This design was run with a modified .lib file in place of the original IHP SG13G2 PDK's. Gate delays, capacitances and power were changed (see the excerpt below), so these are not the results of the original IHP SG13G2. The PDK's .lef, .gds and wire RC files are unchanged.

## config.mk

```make
export PLATFORM = ihp-sg13g2
export DESIGN_NAME = ifetch_unit
export DESIGN_NICKNAME = d
export VERILOG_FILES = /design/src/rtl/ifetch_unit.sv
export SDC_FILE = /design/constraint.sdc
export NUM_CORES = 1
export LEC_CHECK = 0
export BUFFER_PORTS_ARGS = -buffer_cell sg13g2_buf_4
export CAP_MARGIN = 20
export CORE_MARGIN = 20
export CORE_UTILIZATION = 30
export DETAILED_ROUTE_END_ITERATION = 16
export HOLD_SLACK_MARGIN = 0.08
export LIB_FILES = /design/modified/sg13g2_stdcell_typ_1p20V_25C.lib
export PLACE_DENSITY = 0.58
export SYNTH_ARGS = -nofsm -noshare
export SYNTH_HDL_FRONTEND = slang
export SYNTH_SLANG_ARGS = --single-unit
```

## constraint.sdc

```tcl
create_clock -name cpu_clk -period 2 [get_ports cpu_clk]
set_input_delay 0.4 -clock cpu_clk [delete_from_list [all_inputs] [get_ports cpu_clk]]
set_output_delay 0.4 -clock cpu_clk [all_outputs]
set_load 0.02 [all_outputs]
```

## src/rtl/ifetch_unit.sv

```systemverilog
// ---------------------------------------------------------------------------
// ifetch_unit
//
// Instruction fetch unit for a simple non-pipelined core. The unit issues one
// instruction-memory read and waits for the ack. It then holds the returned
// word for the decoder until the instruction retires. On retirement it loads
// the next PC and fetches again.
//
// States:
//   FETCH - irom_req high, waiting for irom_ack
//   HOLD  - inst_valid high, waiting for exec_done
//   HALT  - misaligned-target fault; no requests; left only by reset
//
// Optional feature (compile-time macro IF_MISALIGN_CHK_EN):
//   defined   - a next PC with npc[1:0] != 00 is loaded into pc, the unit
//               enters HALT and misalign is raised.
//   undefined - npc[1:0] is forced to 00 before loading pc, HALT is never
//               entered, and misalign is tied low.
//
// Parameters:
//   RESET_PC   - byte address of the first instruction fetched after reset
//
// Ports:
//   cpu_clk    in   1   clock; all state changes on its rising edge
//   cpu_rst    in   1   synchronous active-high reset
//   npc_op     in   2   next-PC select: 00 pc+4, 01 jalr, 10 pc+imm, 11 pc+4
//   imm        in  32   sign-extended immediate of the held instruction
//   rs1_data   in  32   rs1 read data of the held instruction
//   exec_done  in   1   held instruction retires this cycle
//   irom_req   out  1   instruction-memory read request
//   irom_addr  out 32   request byte address (equals pc)
//   irom_ack   in   1   irom_rdata valid this cycle
//   irom_rdata in  32   instruction word from memory
//   inst       out 32   held instruction
//   inst_valid out  1   inst is valid and stable
//   pc         out 32   address of the held or in-flight instruction
//   pc4        out 32   pc + 4 (combinational, for link writeback)
//   misalign   out  1   misaligned-target fault flag
// ---------------------------------------------------------------------------
module ifetch_unit #(
   parameter logic [31:0] RESET_PC = 32'h0000_0000
) (
   input  logic        cpu_clk,
   input  logic        cpu_rst,
   input  logic [1:0]  npc_op,
   input  logic [31:0] imm,
   input  logic [31:0] rs1_data,
   input  logic        exec_done,
   output logic        irom_req,
   output logic [31:0] irom_addr,
   input  logic        irom_ack,
   input  logic [31:0] irom_rdata,
   output logic [31:0] inst,
   output logic        inst_valid,
   output logic [31:0] pc,
   output logic [31:0] pc4,
   output logic        misalign
);

   localparam logic [31:0] NOP_INST = 32'h0000_0013;  // addi x0, x0, 0

   typedef enum logic [1:0] {
      ST_FETCH = 2'd0,
      ST_HOLD  = 2'd1,
      ST_HALT  = 2'd2
   } state_t;

   state_t      r_state;
   state_t      w_next_state;
   logic [31:0] r_pc;
   logic [31:0] r_inst;
   logic [31:0] w_pc4;
   logic [31:0] w_npc_raw;
   logic [31:0] w_npc_load;
   logic        w_capture;
   logic        w_load_pc;

   // ------------------------------------------------------------------------
   // Next-PC arithmetic. All sums wrap modulo 2^32.
   // ------------------------------------------------------------------------
   assign w_pc4 = r_pc + 32'd4;

   always_comb begin
      // NOTE: every signal written in a combinational block gets a default
      // first, so no path can leave it unassigned and infer a latch.
      w_npc_raw = w_pc4;
      case (npc_op)
         2'b01:   w_npc_raw = (rs1_data + imm) & ~32'd1;  // jalr clears bit 0
         2'b10:   w_npc_raw = r_pc + imm;
         default: w_npc_raw = w_pc4;                      // 00 and 11
      endcase
   end

`ifdef IF_MISALIGN_CHK_EN
   // The raw target is loaded as-is so that pc shows the faulting address.
   assign w_npc_load = w_npc_raw;
`else
   // No fault path: the target is silently word-aligned.
   assign w_npc_load = w_npc_raw & 32'hFFFF_FFFC;
`endif

   // ------------------------------------------------------------------------
   // FSM: state register
   // ------------------------------------------------------------------------
   always_ff @(posedge cpu_clk) begin
      // NOTE: sequential state uses non-blocking assignments so every
      // register samples pre-edge values regardless of statement order.
      if (cpu_rst) r_state <= ST_FETCH;
      else         r_state <= w_next_state;
   end

   // ------------------------------------------------------------------------
   // FSM: next state and datapath strobes. The state gates both handshakes,
   // so an ack outside FETCH or an exec_done outside HOLD has no effect.
   // ------------------------------------------------------------------------
   always_comb begin
      w_next_state = r_state;
      w_capture    = 1'b0;
      w_load_pc    = 1'b0;
      case (r_state)
         ST_FETCH: begin
            if (irom_ack) begin
               w_capture    = 1'b1;
               w_next_state = ST_HOLD;
            end
         end
         ST_HOLD: begin
            if (exec_done) begin
               w_load_pc    = 1'b1;
               w_next_state = ST_FETCH;
`ifdef IF_MISALIGN_CHK_EN
               if (w_npc_raw[1:0] != 2'b00) w_next_state = ST_HALT;
`endif
            end
         end
         ST_HALT: begin
            w_next_state = ST_HALT;
         end
         default: begin
            w_next_state = ST_FETCH;
         end
      endcase
   end

   // ------------------------------------------------------------------------
   // Datapath registers. Reset wins over a same-cycle exec_done or ack, so
   // the instruction in flight is abandoned.
   // ------------------------------------------------------------------------
   always_ff @(posedge cpu_clk) begin
      if (cpu_rst) begin
         r_pc   <= RESET_PC;
         r_inst <= NOP_INST;
      end else begin
         if (w_load_pc) r_pc   <= w_npc_load;
         if (w_capture) r_inst <= irom_rdata;
      end
   end

   // ------------------------------------------------------------------------
   // Outputs. The request is masked while reset is asserted, so the first
   // request appears in the first cycle after reset is released.
   // ------------------------------------------------------------------------
   assign irom_req   = (r_state == ST_FETCH) && !cpu_rst;
   assign irom_addr  = r_pc;
   assign inst       = r_inst;
   assign inst_valid = (r_state == ST_HOLD);
   assign pc         = r_pc;
   assign pc4        = w_pc4;

`ifdef IF_MISALIGN_CHK_EN
   assign misalign = (r_state == ST_HALT);
`else
   assign misalign = 1'b0;
`endif

endmodule

```

## ihp-sg13g2_excerpts/config.mk

```make
# From ihp-sg13g2/config.mk (excerpt)
# The design's config.mk overrides what is set with ?=.
export DONT_USE_CELLS += \
sg13g2_lgcp_1 \
sg13g2_sighold \
sg13g2_slgcp_1 \
sg13g2_dfrbp_2
export CORE_MARGIN ?= 17.5
export PLACE_DENSITY ?= 0.65
export MIN_ROUTING_LAYER    ?= Metal2
export MAX_ROUTING_LAYER    ?= Metal5
```

## ihp-sg13g2_excerpts/tech.lef

```lef
# From ihp-sg13g2/lef/sg13g2_tech.lef (excerpt)
LAYER Metal1
  TYPE ROUTING ;
  DIRECTION HORIZONTAL ;
  PITCH 0.42 ;
  WIDTH 0.16 ;
END Metal1
LAYER Metal2
  TYPE ROUTING ;
  DIRECTION VERTICAL ;
  PITCH 0.48 ;
  WIDTH 0.20 ;
END Metal2
LAYER Metal3
  TYPE ROUTING ;
  DIRECTION HORIZONTAL ;
  PITCH 0.42 ;
  WIDTH 0.20 ;
END Metal3
LAYER Metal4
  TYPE ROUTING ;
  DIRECTION VERTICAL ;
  PITCH 0.48 ;
  WIDTH 0.20 ;
END Metal4
LAYER Metal5
  TYPE ROUTING ;
  DIRECTION HORIZONTAL ;
  PITCH 0.42 ;
  WIDTH 0.20 ;
END Metal5
# From ihp-sg13g2/lef/sg13g2_stdcell.lef (excerpt)
SITE CoreSite
  CLASS CORE ;
  SIZE 0.48 BY 3.78 ;
END CoreSite
```

## ihp-sg13g2_excerpts/setRC.tcl

```tcl
# From ihp-sg13g2/setRC.tcl (excerpt)
# Resistance in kohm and capacitance in pF, per um of wire. Final timing uses extracted values instead.
set_layer_rc -layer Metal2 -resistance 2.53519E-03 -capacitance 1.69121E-04
set_layer_rc -layer Metal3 -resistance 1.54329E-03 -capacitance 1.82832E-04
set_layer_rc -layer Metal4 -resistance 6.31424E-04 -capacitance 1.66454E-04
set_layer_rc -layer Metal5 -resistance 6.84051E-04 -capacitance 8.57431E-05
set_wire_rc -signal -resistance 2.07259E-03 -capacitance 1.73072E-04
set_wire_rc -clock -resistance 2.48603E-03 -capacitance 1.44812E-04
```

## ihp-sg13g2_excerpts/modified/cells.lib

```liberty
/* modified .lib (not the original values) */
/* An excerpt, not the whole library; the values are the modified ones that the flow read. It holds,
   for a selection of cell families, the type with the most total area after synthesis. It also
   covers part of the worst setup path after layout. Some of that path's arcs have their delay
   table, with only the index points near the path's slews and loads. Of an arc's conditions, only
   those that set its delay on the path are kept. The other tables are samples, cut to their first
   index points. Everything else is left out. */
/* /design/modified/sg13g2_stdcell_typ_1p20V_25C.lib (modified) */
library (sg13g2_stdcell_typ_1p20V_25C) {
  delay_model : table_lookup;
  capacitive_load_unit (1,pf);
  leakage_power_unit : "1pW";
  time_unit : "1ns";
  voltage_unit : "1V";
  nom_voltage : 1.2;
  power_lut_template (POWER_7x7ds1) {
    variable_1 : input_transition_time;
    variable_2 : total_output_net_capacitance;
  }
  lu_table_template (TIMING_DELAY_7x7ds1) {
    variable_1 : input_net_transition;
    variable_2 : total_output_net_capacitance;
  }
  power_lut_template (passive_POWER_7x1ds1) {
    variable_1 : input_transition_time;
  }
  cell (sg13g2_a21oi_1) {
    area : 9.072;
    cell_leakage_power : 82.4234;
    pin (Y) {
      direction : "output";
      function : "!((A1*A2)+B1)";
      timing () {
        related_pin : "A1";
        timing_sense : negative_unate;
        timing_type : combinational;
        cell_rise (TIMING_DELAY_7x7ds1) {
          index_1 ("0.0186, 0.0966, 0.174");
          index_2 ("0.001, 0.0234");
          values ( \
            "0.0347135, 0.13224", \
            "0.0537594, 0.15626", \
            "0.0641851, 0.176454" \
          );
        }
      }
    }
    pin (A1) {
      direction : "input";
      capacitance : 0.00337559;
    }
    pin (A2) {
      direction : "input";
      capacitance : 0.00341543;
    }
    pin (B1) {
      direction : "input";
      capacitance : 0.00322368;
    }
  }
  cell (sg13g2_and2_1) {
    area : 9.072;
    cell_leakage_power : 50.9157;
    pin (X) {
      direction : "output";
      function : "(A*B)";
    }
    pin (A) {
      direction : "input";
      capacitance : 0.0030765;
    }
    pin (B) {
      direction : "input";
      capacitance : 0.00306871;
    }
  }
  cell (sg13g2_and3_2) {
    area : 12.7008;
    pin (X) {
      direction : "output";
      function : "(A*B*C)";
      timing () {
        related_pin : "C";
        timing_sense : positive_unate;
        timing_type : combinational;
        cell_rise (TIMING_DELAY_7x7ds1) {
          index_1 ("0.0186, 0.0966, 0.174, 0.3294");
          index_2 ("0.001, 0.0468");
          values ( \
            "0.11126, 0.19039", \
            "0.137979, 0.217356", \
            "0.158345, 0.238828", \
            "0.190495, 0.274008" \
          );
        }
      }
    }
    pin (A) {
      direction : "input";
      capacitance : 0.0030909;
    }
    pin (B) {
      direction : "input";
      capacitance : 0.00305399;
    }
    pin (C) {
      direction : "input";
      capacitance : 0.00305869;
    }
  }
  cell (sg13g2_buf_1) {
    area : 7.2576;
    cell_leakage_power : 73.9124;
    pin (X) {
      direction : "output";
      function : "A";
    }
    pin (A) {
      direction : "input";
      capacitance : 0.00208232;
    }
  }
  cell (sg13g2_buf_8) {
    area : 23.5872;
    pin (X) {
      direction : "output";
      function : "A";
      timing () {
        related_pin : "A";
        timing_sense : positive_unate;
        timing_type : combinational;
        cell_rise (TIMING_DELAY_7x7ds1) {
          index_1 ("0.0186, 0.0966");
          index_2 ("0.001, 0.1872");
          values ( \
            "0.0413441, 0.0952461", \
            "0.0693221, 0.124094" \
          );
        }
      }
    }
    pin (A) {
      direction : "input";
      capacitance : 0.00788052;
    }
  }
  cell (sg13g2_dfrbpq_1) {
    area : 48.9888;
    cell_leakage_power : 311.415;
    pin (Q) {
      direction : "output";
      function : "IQ";
    }
    pin (CLK) {
      direction : "input";
      capacitance : 0.00340671;
      internal_power () {
        rise_power (passive_POWER_7x1ds1) {
          index_1 ("0.0186, 0.0966, 0.174");
          values ( \
            "0.0115991, 0.0111935, 0.0112212" \
          );
        }
      }
    }
    pin (D) {
      direction : "input";
      capacitance : 0.00174613;
    }
    pin (RESET_B) {
      direction : "input";
      capacitance : 0.00625659;
    }
    ff (IQ,IQN) {
      clear : "RESET_B'";
      clocked_on : "CLK";
      next_state : "D";
    }
  }
  cell (sg13g2_dfrbpq_2) {
    area : 50.8032;
    pin (Q) {
      direction : "output";
      function : "IQ";
      timing () {
        related_pin : "CLK";
        timing_sense : non_unate;
        timing_type : rising_edge;
        cell_rise (TIMING_DELAY_7x7ds1) {
          index_1 ("0.0186, 0.0966");
          index_2 ("0.001, 0.0468");
          values ( \
            "0.0837395, 0.119623", \
            "0.102514, 0.138393" \
          );
        }
      }
    }
    pin (CLK) {
      direction : "input";
      capacitance : 0.00341824;
    }
    pin (D) {
      direction : "input";
      capacitance : 0.00175063;
    }
    pin (RESET_B) {
      direction : "input";
      capacitance : 0.00631079;
    }
    ff (IQ,IQN) {
      clear : "RESET_B'";
      clocked_on : "CLK";
      next_state : "D";
    }
  }
  cell (sg13g2_inv_1) {
    area : 5.4432;
    cell_leakage_power : 30.2415;
    pin (Y) {
      direction : "output";
      function : "!(A)";
    }
    pin (A) {
      direction : "input";
      capacitance : 0.00326889;
    }
  }
  cell (sg13g2_inv_2) {
    area : 7.2576;
    pin (Y) {
      direction : "output";
      function : "!(A)";
      timing () {
        related_pin : "A";
        timing_sense : negative_unate;
        timing_type : combinational;
        cell_rise (TIMING_DELAY_7x7ds1) {
          index_1 ("0.0186, 0.0966");
          index_2 ("0.001, 0.0468, 0.078");
          values ( \
            "0.0101926, 0.0480522, 0.0727029", \
            "0.0191882, 0.0722281, 0.0978673" \
          );
        }
      }
    }
    pin (A) {
      direction : "input";
      capacitance : 0.00646936;
    }
  }
  cell (sg13g2_mux2_1) {
    area : 18.144;
    cell_leakage_power : 160.12;
    pin (X) {
      direction : "output";
      function : "(!S*A0)+(S*A1)";
      timing () {
        related_pin : "A0";
        timing_sense : positive_unate;
        timing_type : combinational;
        cell_rise (TIMING_DELAY_7x7ds1) {
          index_1 ("0.0186, 0.0966");
          index_2 ("0.001, 0.0234, 0.039");
          values ( \
            "0.0629876, 0.119291, 0.154682", \
            "0.0913016, 0.14787, 0.183338" \
          );
        }
      }
    }
    pin (A0) {
      direction : "input";
      capacitance : 0.00294738;
    }
    pin (A1) {
      direction : "input";
      capacitance : 0.00305769;
    }
    pin (S) {
      direction : "input";
      capacitance : 0.00535333;
    }
  }
  cell (sg13g2_nand2_1) {
    area : 7.2576;
    cell_leakage_power : 34.9356;
    pin (Y) {
      direction : "output";
      function : "!(A*B)";
      internal_power () {
        related_pin : "B";
        rise_power (POWER_7x7ds1) {
          index_1 ("0.0186, 0.0966");
          index_2 ("0.001, 0.0234, 0.039");
          values ( \
            "0.00184142, 0.0019807, 0.0019574", \
            "0.00169741, 0.0018522, 0.0018571" \
          );
        }
      }
    }
    pin (A) {
      direction : "input";
      capacitance : 0.00294365;
    }
    pin (B) {
      direction : "input";
      capacitance : 0.00303768;
    }
  }
  cell (sg13g2_nand3_1) {
    area : 9.072;
    pin (Y) {
      direction : "output";
      function : "!(A*B*C)";
      timing () {
        related_pin : "A";
        timing_sense : negative_unate;
        timing_type : combinational;
        cell_fall (TIMING_DELAY_7x7ds1) {
          index_1 ("0.0186, 0.0966, 0.174");
          index_2 ("0.001, 0.0234, 0.039");
          values ( \
            "0.0338258, 0.138787, 0.210446", \
            "0.0534539, 0.167152, 0.239219", \
            "0.0659376, 0.194293, 0.267786" \
          );
        }
      }
    }
    pin (A) {
      direction : "input";
      capacitance : 0.00293737;
    }
    pin (B) {
      direction : "input";
      capacitance : 0.00306968;
    }
    pin (C) {
      direction : "input";
      capacitance : 0.00303875;
    }
  }
  cell (sg13g2_nor2_1) {
    area : 7.2576;
    cell_leakage_power : 34.8279;
    pin (Y) {
      direction : "output";
      function : "!(A+B)";
    }
    pin (A) {
      direction : "input";
      capacitance : 0.00349678;
    }
    pin (B) {
      direction : "input";
      capacitance : 0.00335692;
    }
  }
  cell (sg13g2_nor4_2) {
    area : 21.7728;
    pin (Y) {
      direction : "output";
      function : "!(A+B+C+D)";
      timing () {
        related_pin : "C";
        timing_sense : negative_unate;
        timing_type : combinational;
        cell_rise (TIMING_DELAY_7x7ds1) {
          index_1 ("0.0186, 0.0966");
          index_2 ("0.001, 0.0468, 0.078");
          values ( \
            "0.0750215, 0.300535, 0.451777", \
            "0.0944353, 0.321956, 0.473656" \
          );
        }
      }
    }
    pin (A) {
      direction : "input";
      capacitance : 0.00662271;
    }
    pin (B) {
      direction : "input";
      capacitance : 0.00657473;
    }
    pin (C) {
      direction : "input";
      capacitance : 0.00652287;
    }
    pin (D) {
      direction : "input";
      capacitance : 0.00636407;
    }
  }
  cell (sg13g2_o21ai_1) {
    area : 9.072;
    cell_leakage_power : 98.7792;
    pin (Y) {
      direction : "output";
      function : "!((A1+A2)*B1)";
      timing () {
        related_pin : "A1";
        timing_sense : negative_unate;
        timing_type : combinational;
        cell_rise (TIMING_DELAY_7x7ds1) {
          index_1 ("0.0186, 0.0966");
          index_2 ("0.001, 0.0234");
          values ( \
            "0.0340892, 0.11405", \
            "0.0486276, 0.130576" \
          );
        }
      }
    }
    pin (A1) {
      direction : "input";
      capacitance : 0.00377614;
    }
    pin (A2) {
      direction : "input";
      capacitance : 0.00374147;
    }
    pin (B1) {
      direction : "input";
      capacitance : 0.00359479;
    }
  }
  cell (sg13g2_or2_1) {
    area : 9.072;
    cell_leakage_power : 85.0223;
    pin (X) {
      direction : "output";
      function : "(A+B)";
      timing () {
        related_pin : "A";
        timing_sense : positive_unate;
        timing_type : combinational;
        cell_rise (TIMING_DELAY_7x7ds1) {
          index_1 ("0.0186, 0.0966, 0.174");
          index_2 ("0.001, 0.0234, 0.039");
          values ( \
            "0.043966, 0.095426, 0.129304", \
            "0.0729537, 0.124822, 0.158741", \
            "0.0916477, 0.144194, 0.178081" \
          );
        }
      }
    }
    pin (A) {
      direction : "input";
      capacitance : 0.00301187;
    }
    pin (B) {
      direction : "input";
      capacitance : 0.00280249;
    }
  }
  cell (sg13g2_tiehi) {
    area : 7.2576;
    cell_leakage_power : 24.3878;
    pin (L_HI) {
      direction : "output";
      function : "1";
    }
  }
  cell (sg13g2_xnor2_1) {
    area : 14.5152;
    cell_leakage_power : 105.174;
    pin (Y) {
      direction : "output";
      function : "!(A^B)";
      internal_power () {
        related_pin : "B";
        rise_power (POWER_7x7ds1) {
          index_1 ("0.0186, 0.0966, 0.174");
          index_2 ("0.001, 0.0234");
          values ( \
            "0.00707965, 0.00705022", \
            "0.00677955, 0.00691986", \
            "0.00678451, 0.00693226" \
          );
        }
      }
    }
    pin (A) {
      direction : "input";
      capacitance : 0.00680237;
    }
    pin (B) {
      direction : "input";
      capacitance : 0.00615686;
    }
  }
  cell (sg13g2_xor2_1) {
    area : 14.5152;
    pin (X) {
      direction : "output";
      function : "(A^B)";
      timing () {
        related_pin : "B";
        timing_sense : positive_unate;
        timing_type : combinational;
        when : "!A";
        cell_fall (TIMING_DELAY_7x7ds1) {
          index_1 ("0.0186, 0.0966, 0.174");
          index_2 ("0.001, 0.0234, 0.039");
          values ( \
            "0.075297, 0.131945, 0.164672", \
            "0.104326, 0.162317, 0.195324", \
            "0.124093, 0.183543, 0.216946" \
          );
        }
      }
    }
    pin (A) {
      direction : "input";
      capacitance : 0.00695178;
    }
    pin (B) {
      direction : "input";
      capacitance : 0.00621409;
    }
  }
}
```

Results with the modified .lib:
## Cells and area after synthesis, for the excerpt's cell types

Instances and area:

| library cell | number | total area (um^2) |
|---|---|---|
| dfrbpq_1 | 64 | 3,135.3 |
| xnor2_1 | 85 | 1,233.8 |
| nand2_1 | 166 | 1,204.8 |
| a21oi_1 | 117 | 1,061.4 |
| o21ai_1 | 99 | 898.1 |
| buf_1 | 114 | 827.4 |
| nor2_1 | 111 | 805.6 |
| xor2_1 | 41 | 595.1 |
| buf_8 | 22 | 518.9 |
| nand3_1 | 38 | 344.7 |
| inv_1 | 43 | 234.1 |
| mux2_1 | 11 | 199.6 |
| or2_1 | 22 | 199.6 |
| and2_1 | 21 | 190.5 |
| nor4_2 | 4 | 87.1 |
| inv_2 | 2 | 14.5 |
| and3_2 | 1 | 12.7 |
| tiehi | 1 | 7.3 |
| types not in the excerpt (23) | 209 | 2,468.5 |
| all cells | 1,171 | 14,039.0 |

## Slew, load and delay along the final worst setup path

Extracted parasitics: loads include the wires, and delays are computed at the effective capacitance, not at the whole load.

- Kind: register to output
- Clock arrival at the launching flip-flop: 0.1994 ns

Arc by arc:

| library cell | pins | edges | input wire delay (ns) | input transition (ns) | fanout | load capacitance (pF) | cell delay (ns) | arrival at the output (ns) |
|---|---|---|---|---|---|---|---|---|
| dfrbpq_2 | CLK->Q | rise->rise | 0.0000 | 0.0182 | 4 | 0.0175 | 0.0964 | 0.2959 |
| and4_2 | D->X | rise->rise | 0.0002 | 0.0241 | 2 | 0.0116 | 0.1716 | 0.4678 |
| nand4_1 | A->Y | rise->fall | 0.0002 | 0.0507 | 1 | 0.0035 | 0.0680 | 0.5360 |
| buf_2 | A->X | fall->fall | 0.0000 | 0.0621 | 2 | 0.0142 | 0.0732 | 0.6092 |
| nor4_2 | C->Y | fall->rise | 0.0003 | 0.0258 | 2 | 0.0133 | 0.1374 | 0.7470 |
| and3_2 | C->X | rise->rise | 0.0002 | 0.1432 | 2 | 0.0119 | 0.1692 | 0.9164 |
| nand3_1 | A->Y | rise->fall | 0.0002 | 0.0453 | 2 | 0.0111 | 0.0893 | 1.0060 |
| buf_2 | A->X | fall->fall | 0.0001 | 0.0907 | 2 | 0.0105 | 0.0796 | 1.0857 |
| nor3_2 | C->Y | fall->rise | 0.0001 | 0.0227 | 4 | 0.0181 | 0.1025 | 1.1882 |
| nand3_1 | C->Y | rise->fall | 0.0001 | 0.1224 | 1 | 0.0076 | 0.1009 | 1.2893 |
| xor2_1 | B->X | fall->fall | 0.0000 | 0.0807 | 1 | 0.0052 | 0.1093 | 1.3986 |
| buf_2 | A->X | fall->fall | 0.0000 | 0.0642 | 2 | 0.0188 | 0.0786 | 1.4772 |
| inv_2 | A->Y | fall->rise | 0.0006 | 0.0309 | 1 | 0.0093 | 0.0188 | 1.4966 |
| buf_8 | A->X | rise->rise | 0.0001 | 0.0157 | 1 | 0.0231 | 0.0466 | 1.5433 |

- Arrival time: 1.5436 ns
- Data required time: 1.6000 ns
- Setup slack: 0.0564 ns

Results with the modified .lib:
==> impl_metrics.toml <==
[synthesis]
synth_xor_area_share_pct = 13.03
yosysWarnings = 1
synth_top_cell_by_area = "dfrbpq_1"
synth_comb_area_leader = "simple AND/OR/NAND/NOR gates"
netlist_area_um2 = 14040
synth_compound_area_share_pct = 20.71
netlist_instances = 1171
ys_types = 41
yosys.area.top_type_share_pct = 22.33
synth-seq-area-share_pct = 22.33
synth_area_per_cell_um2 = 11.99
ys_ff_latch = 64
synth_area_leaders = "dfrbpq_1, xnor2_1, nand2_1, a21oi_1, o21ai_1"
synth.area.mux_share_pct = 1.564
yosys.area_share.simple_pct = 28.60

[setup_path]
path_max_fanout = 4
start_kind = "register"
worstSetupPathType = "reg2out"
cp-end-kind = "output port"
cp.required_ns = 1.60
crit_path_start = "irom_addr[4]"
r2r_start = "irom_addr[4]"
cp.arrival_ns = 1.54

[power_and_ir_drop]
leakage_nw = 819.1
power_density_nw_per_um2 = 270.5
peakVddDrop_uv = 9299

[floorplan]
die-area_um2 = 65710
initial_core_util_pct = 30.71
num_io_pins = 233
tap_cells = 0
coreArea_um2 = 45720
die_x_um = 256.3
die_height_um = 256.3
rows = 56

[drt]
dr.pass1.iters = 4
drt_iter0_drc = 489
vias = 8599
metal4WireLength_um = 1193
routed_wire_length_per_instance_um = 28.38
drc_errors = 0
wl_um = 41490
metal3_length_um = 18400
wirelength_metal2_um = 21880
vias_per_cell = 5.882
drtAntennaViolNets = 0

[layout]
syn_to_final_growth_pct = 27.84
multi_input_area_um2 = 8976
num-nets-final = 1566
fillers = 3062
ff_latch_area_um2 = 3139
drive_above_1_share_pct = 18.67
antenna_cells = 0
final_cells = 1462

[timing]
finalCritPeriodShare_pct = 97.18
fin_crit_ns = 1.944
max_slew_margin_pct = 87.13
worstMarginPinSlew_ns = 0.3227
fmaxAchievable_ghz = 0.5145
whs_ns = 0.1425
setup_viol = 0
finalHoldViolations = 0
rsz0062_at_grt = "yes"
drv_fanout = 1
drv_slew = 0
skew_ns = 0.01326

[clock_tree]
clk_latency_ns = 0.21
cts_buffers = 17
clkTransAtPathRegs_ns = 0.02
cts_root_buffer = "buf_8"
htreeDepth = 4
numClockSinks = 64
cts_tree = "built"
cts.path.max_buffers = 2
cts_hold_buf = 0

[global_routing]
grt_max_degree = 17
grt_pass1_wl_um = 61680
antenna_found_initial = 0
grt_overflow = 0
grtUsageTotal_pct = 8.220
grt_pass1_vias = 8621

[placed_design]
portBuffers = 225
dp.cells = 1417
hpwl_um = 34650
place.gp.congestion = 0.5323

[status]
violations = "fanout limit"
outcome = "finished with violations"

[run]
cap_violations = 0

[hold_path]
hold_start = "r_state[0]"
hp-class = "reg2reg"
## logic make-up after synthesis
group,Yosys count
buf+inv,203
mux,12
xor+xnor,126
flops,64
simple gates,474
other cells,2
compound gates,290
## registers in the layout, indices dropped and copies added, names as in the netlist
| name | flops |
|---|---|
| inst | 32 |
| r_state | 2 |
| irom_addr | 30 |
## final timing paths
kind | to | slack, ns | cells past startpoint
worst min register to register | r_state[1] | 0.14 | 1
worst max-delay path | pc4[27] | 0.06 | 13
worst max register to register | irom_addr[28] | 0.10 | 23
worst min-delay path | r_state[1] | 0.14 | 1
## routing by layer
layer | GRT usage, % | up-vias | part of all wire (%)
Metal1 | - | 4477 | -
Metal2 | 20.31 | 3910 | 53
Metal3 | 13.18 | 210 | 44
Metal4 | 0.1662 | 2 | 2.9
Metal5 | 0 | - | 0.031
## timing repair
item / 4_1_cts / 5_1_grt
resized for setup: 2 / 6
pin swaps: 10 / 9
setup buffers: 19 / 10
hold endpoints to repair: 0 / 0
cloned: 0 / 0
setup endpoints to repair: 6 / 9
## power by group
part / internal (mW) / switching, mW / total, mW
Sequential: 1.91 / 0.0469 / 1.96
Clock: 1.10 / 0.529 / 1.63
Combinational: 0.539 / 0.725 / 1.26
## critical path, cell delays in order (launching register included)
cell	delay, ns
dfrbpq_2	0.10
and4_2	0.17
nand4_1	0.07
buf_2	0.07
nor4_2	0.14
and3_2	0.17
nand3_1	0.09
buf_2	0.08
nor3_2	0.10
nand3_1	0.10
xor2_1	0.11
buf_2	0.08
inv_2	0.02
buf_8	0.05
## cells in the final DEF (no fill, tap or decap), types with 21 or more instances in the layout
cell and n:
nor3_1 36, nand3_1 38, o21ai_1 99, xnor2_1 85, buf_1 125, a221oi_1 28, inv_1 41, a21o_1 23
and2_1 21, buf_4 224, dfrbpq_1 62, a22oi_1 23, nor2_1 111, a21oi_1 117, xor2_1 41, or2_1 22
nand2_1 165, tiehi 64
## final cells by class
| class | count | share of cell area (%) |
|---|---|---|
| Multi-Input combinational cell | 902 | 50.01 |
| Sequential cell | 64 | 17.49 |
| Inverter | 46 | 1.466 |
| Clock buffer | 17 | 4.175 |
| Timing Repair Buffer | 362 | 23.99 |
| Tie cell | 71 | 2.871 |
## cells in the mapped netlist, drive strengths merged
cell / instances
nand2: 167
buf: 157
a21oi: 117
nor2: 111
o21ai: 99
xnor2: 85
dfrbpq: 64
inv: 46
xor2: 41
nand3: 38
nor3: 37
a221oi: 28
a21o: 23
a22oi: 23
nor4: 23
and2: 22
or2: 22
nand4: 14
mux2: 12
nand2b: 10
and3: 7
nor2b: 7
nand3b: 6
or3: 5
and4: 3
or4: 2
tiehi: 1
tielo: 1
## metrics by stage
step | setup WS, ns | utilization [%] | TNS [ns] | power, mW | area [µm²]
detailed placement | 0.05136 | 37.08 | 0 | 3.227 | 16960
floorplan | 0.1303 | - | 0 | 2.814 | 14540
finish | 0.05640 | 39.25 | 0 | 4.856 | 17950
CTS | 0.0004851 | 39.06 | 0 | 4.890 | 17860
global route | -0.09905 | 39.25 | -0.5656 | 5.082 | 17950
global placement | 0.08370 | 37.08 | 0 | 3.215 | 16960
(Power assumes the default switching activity.)
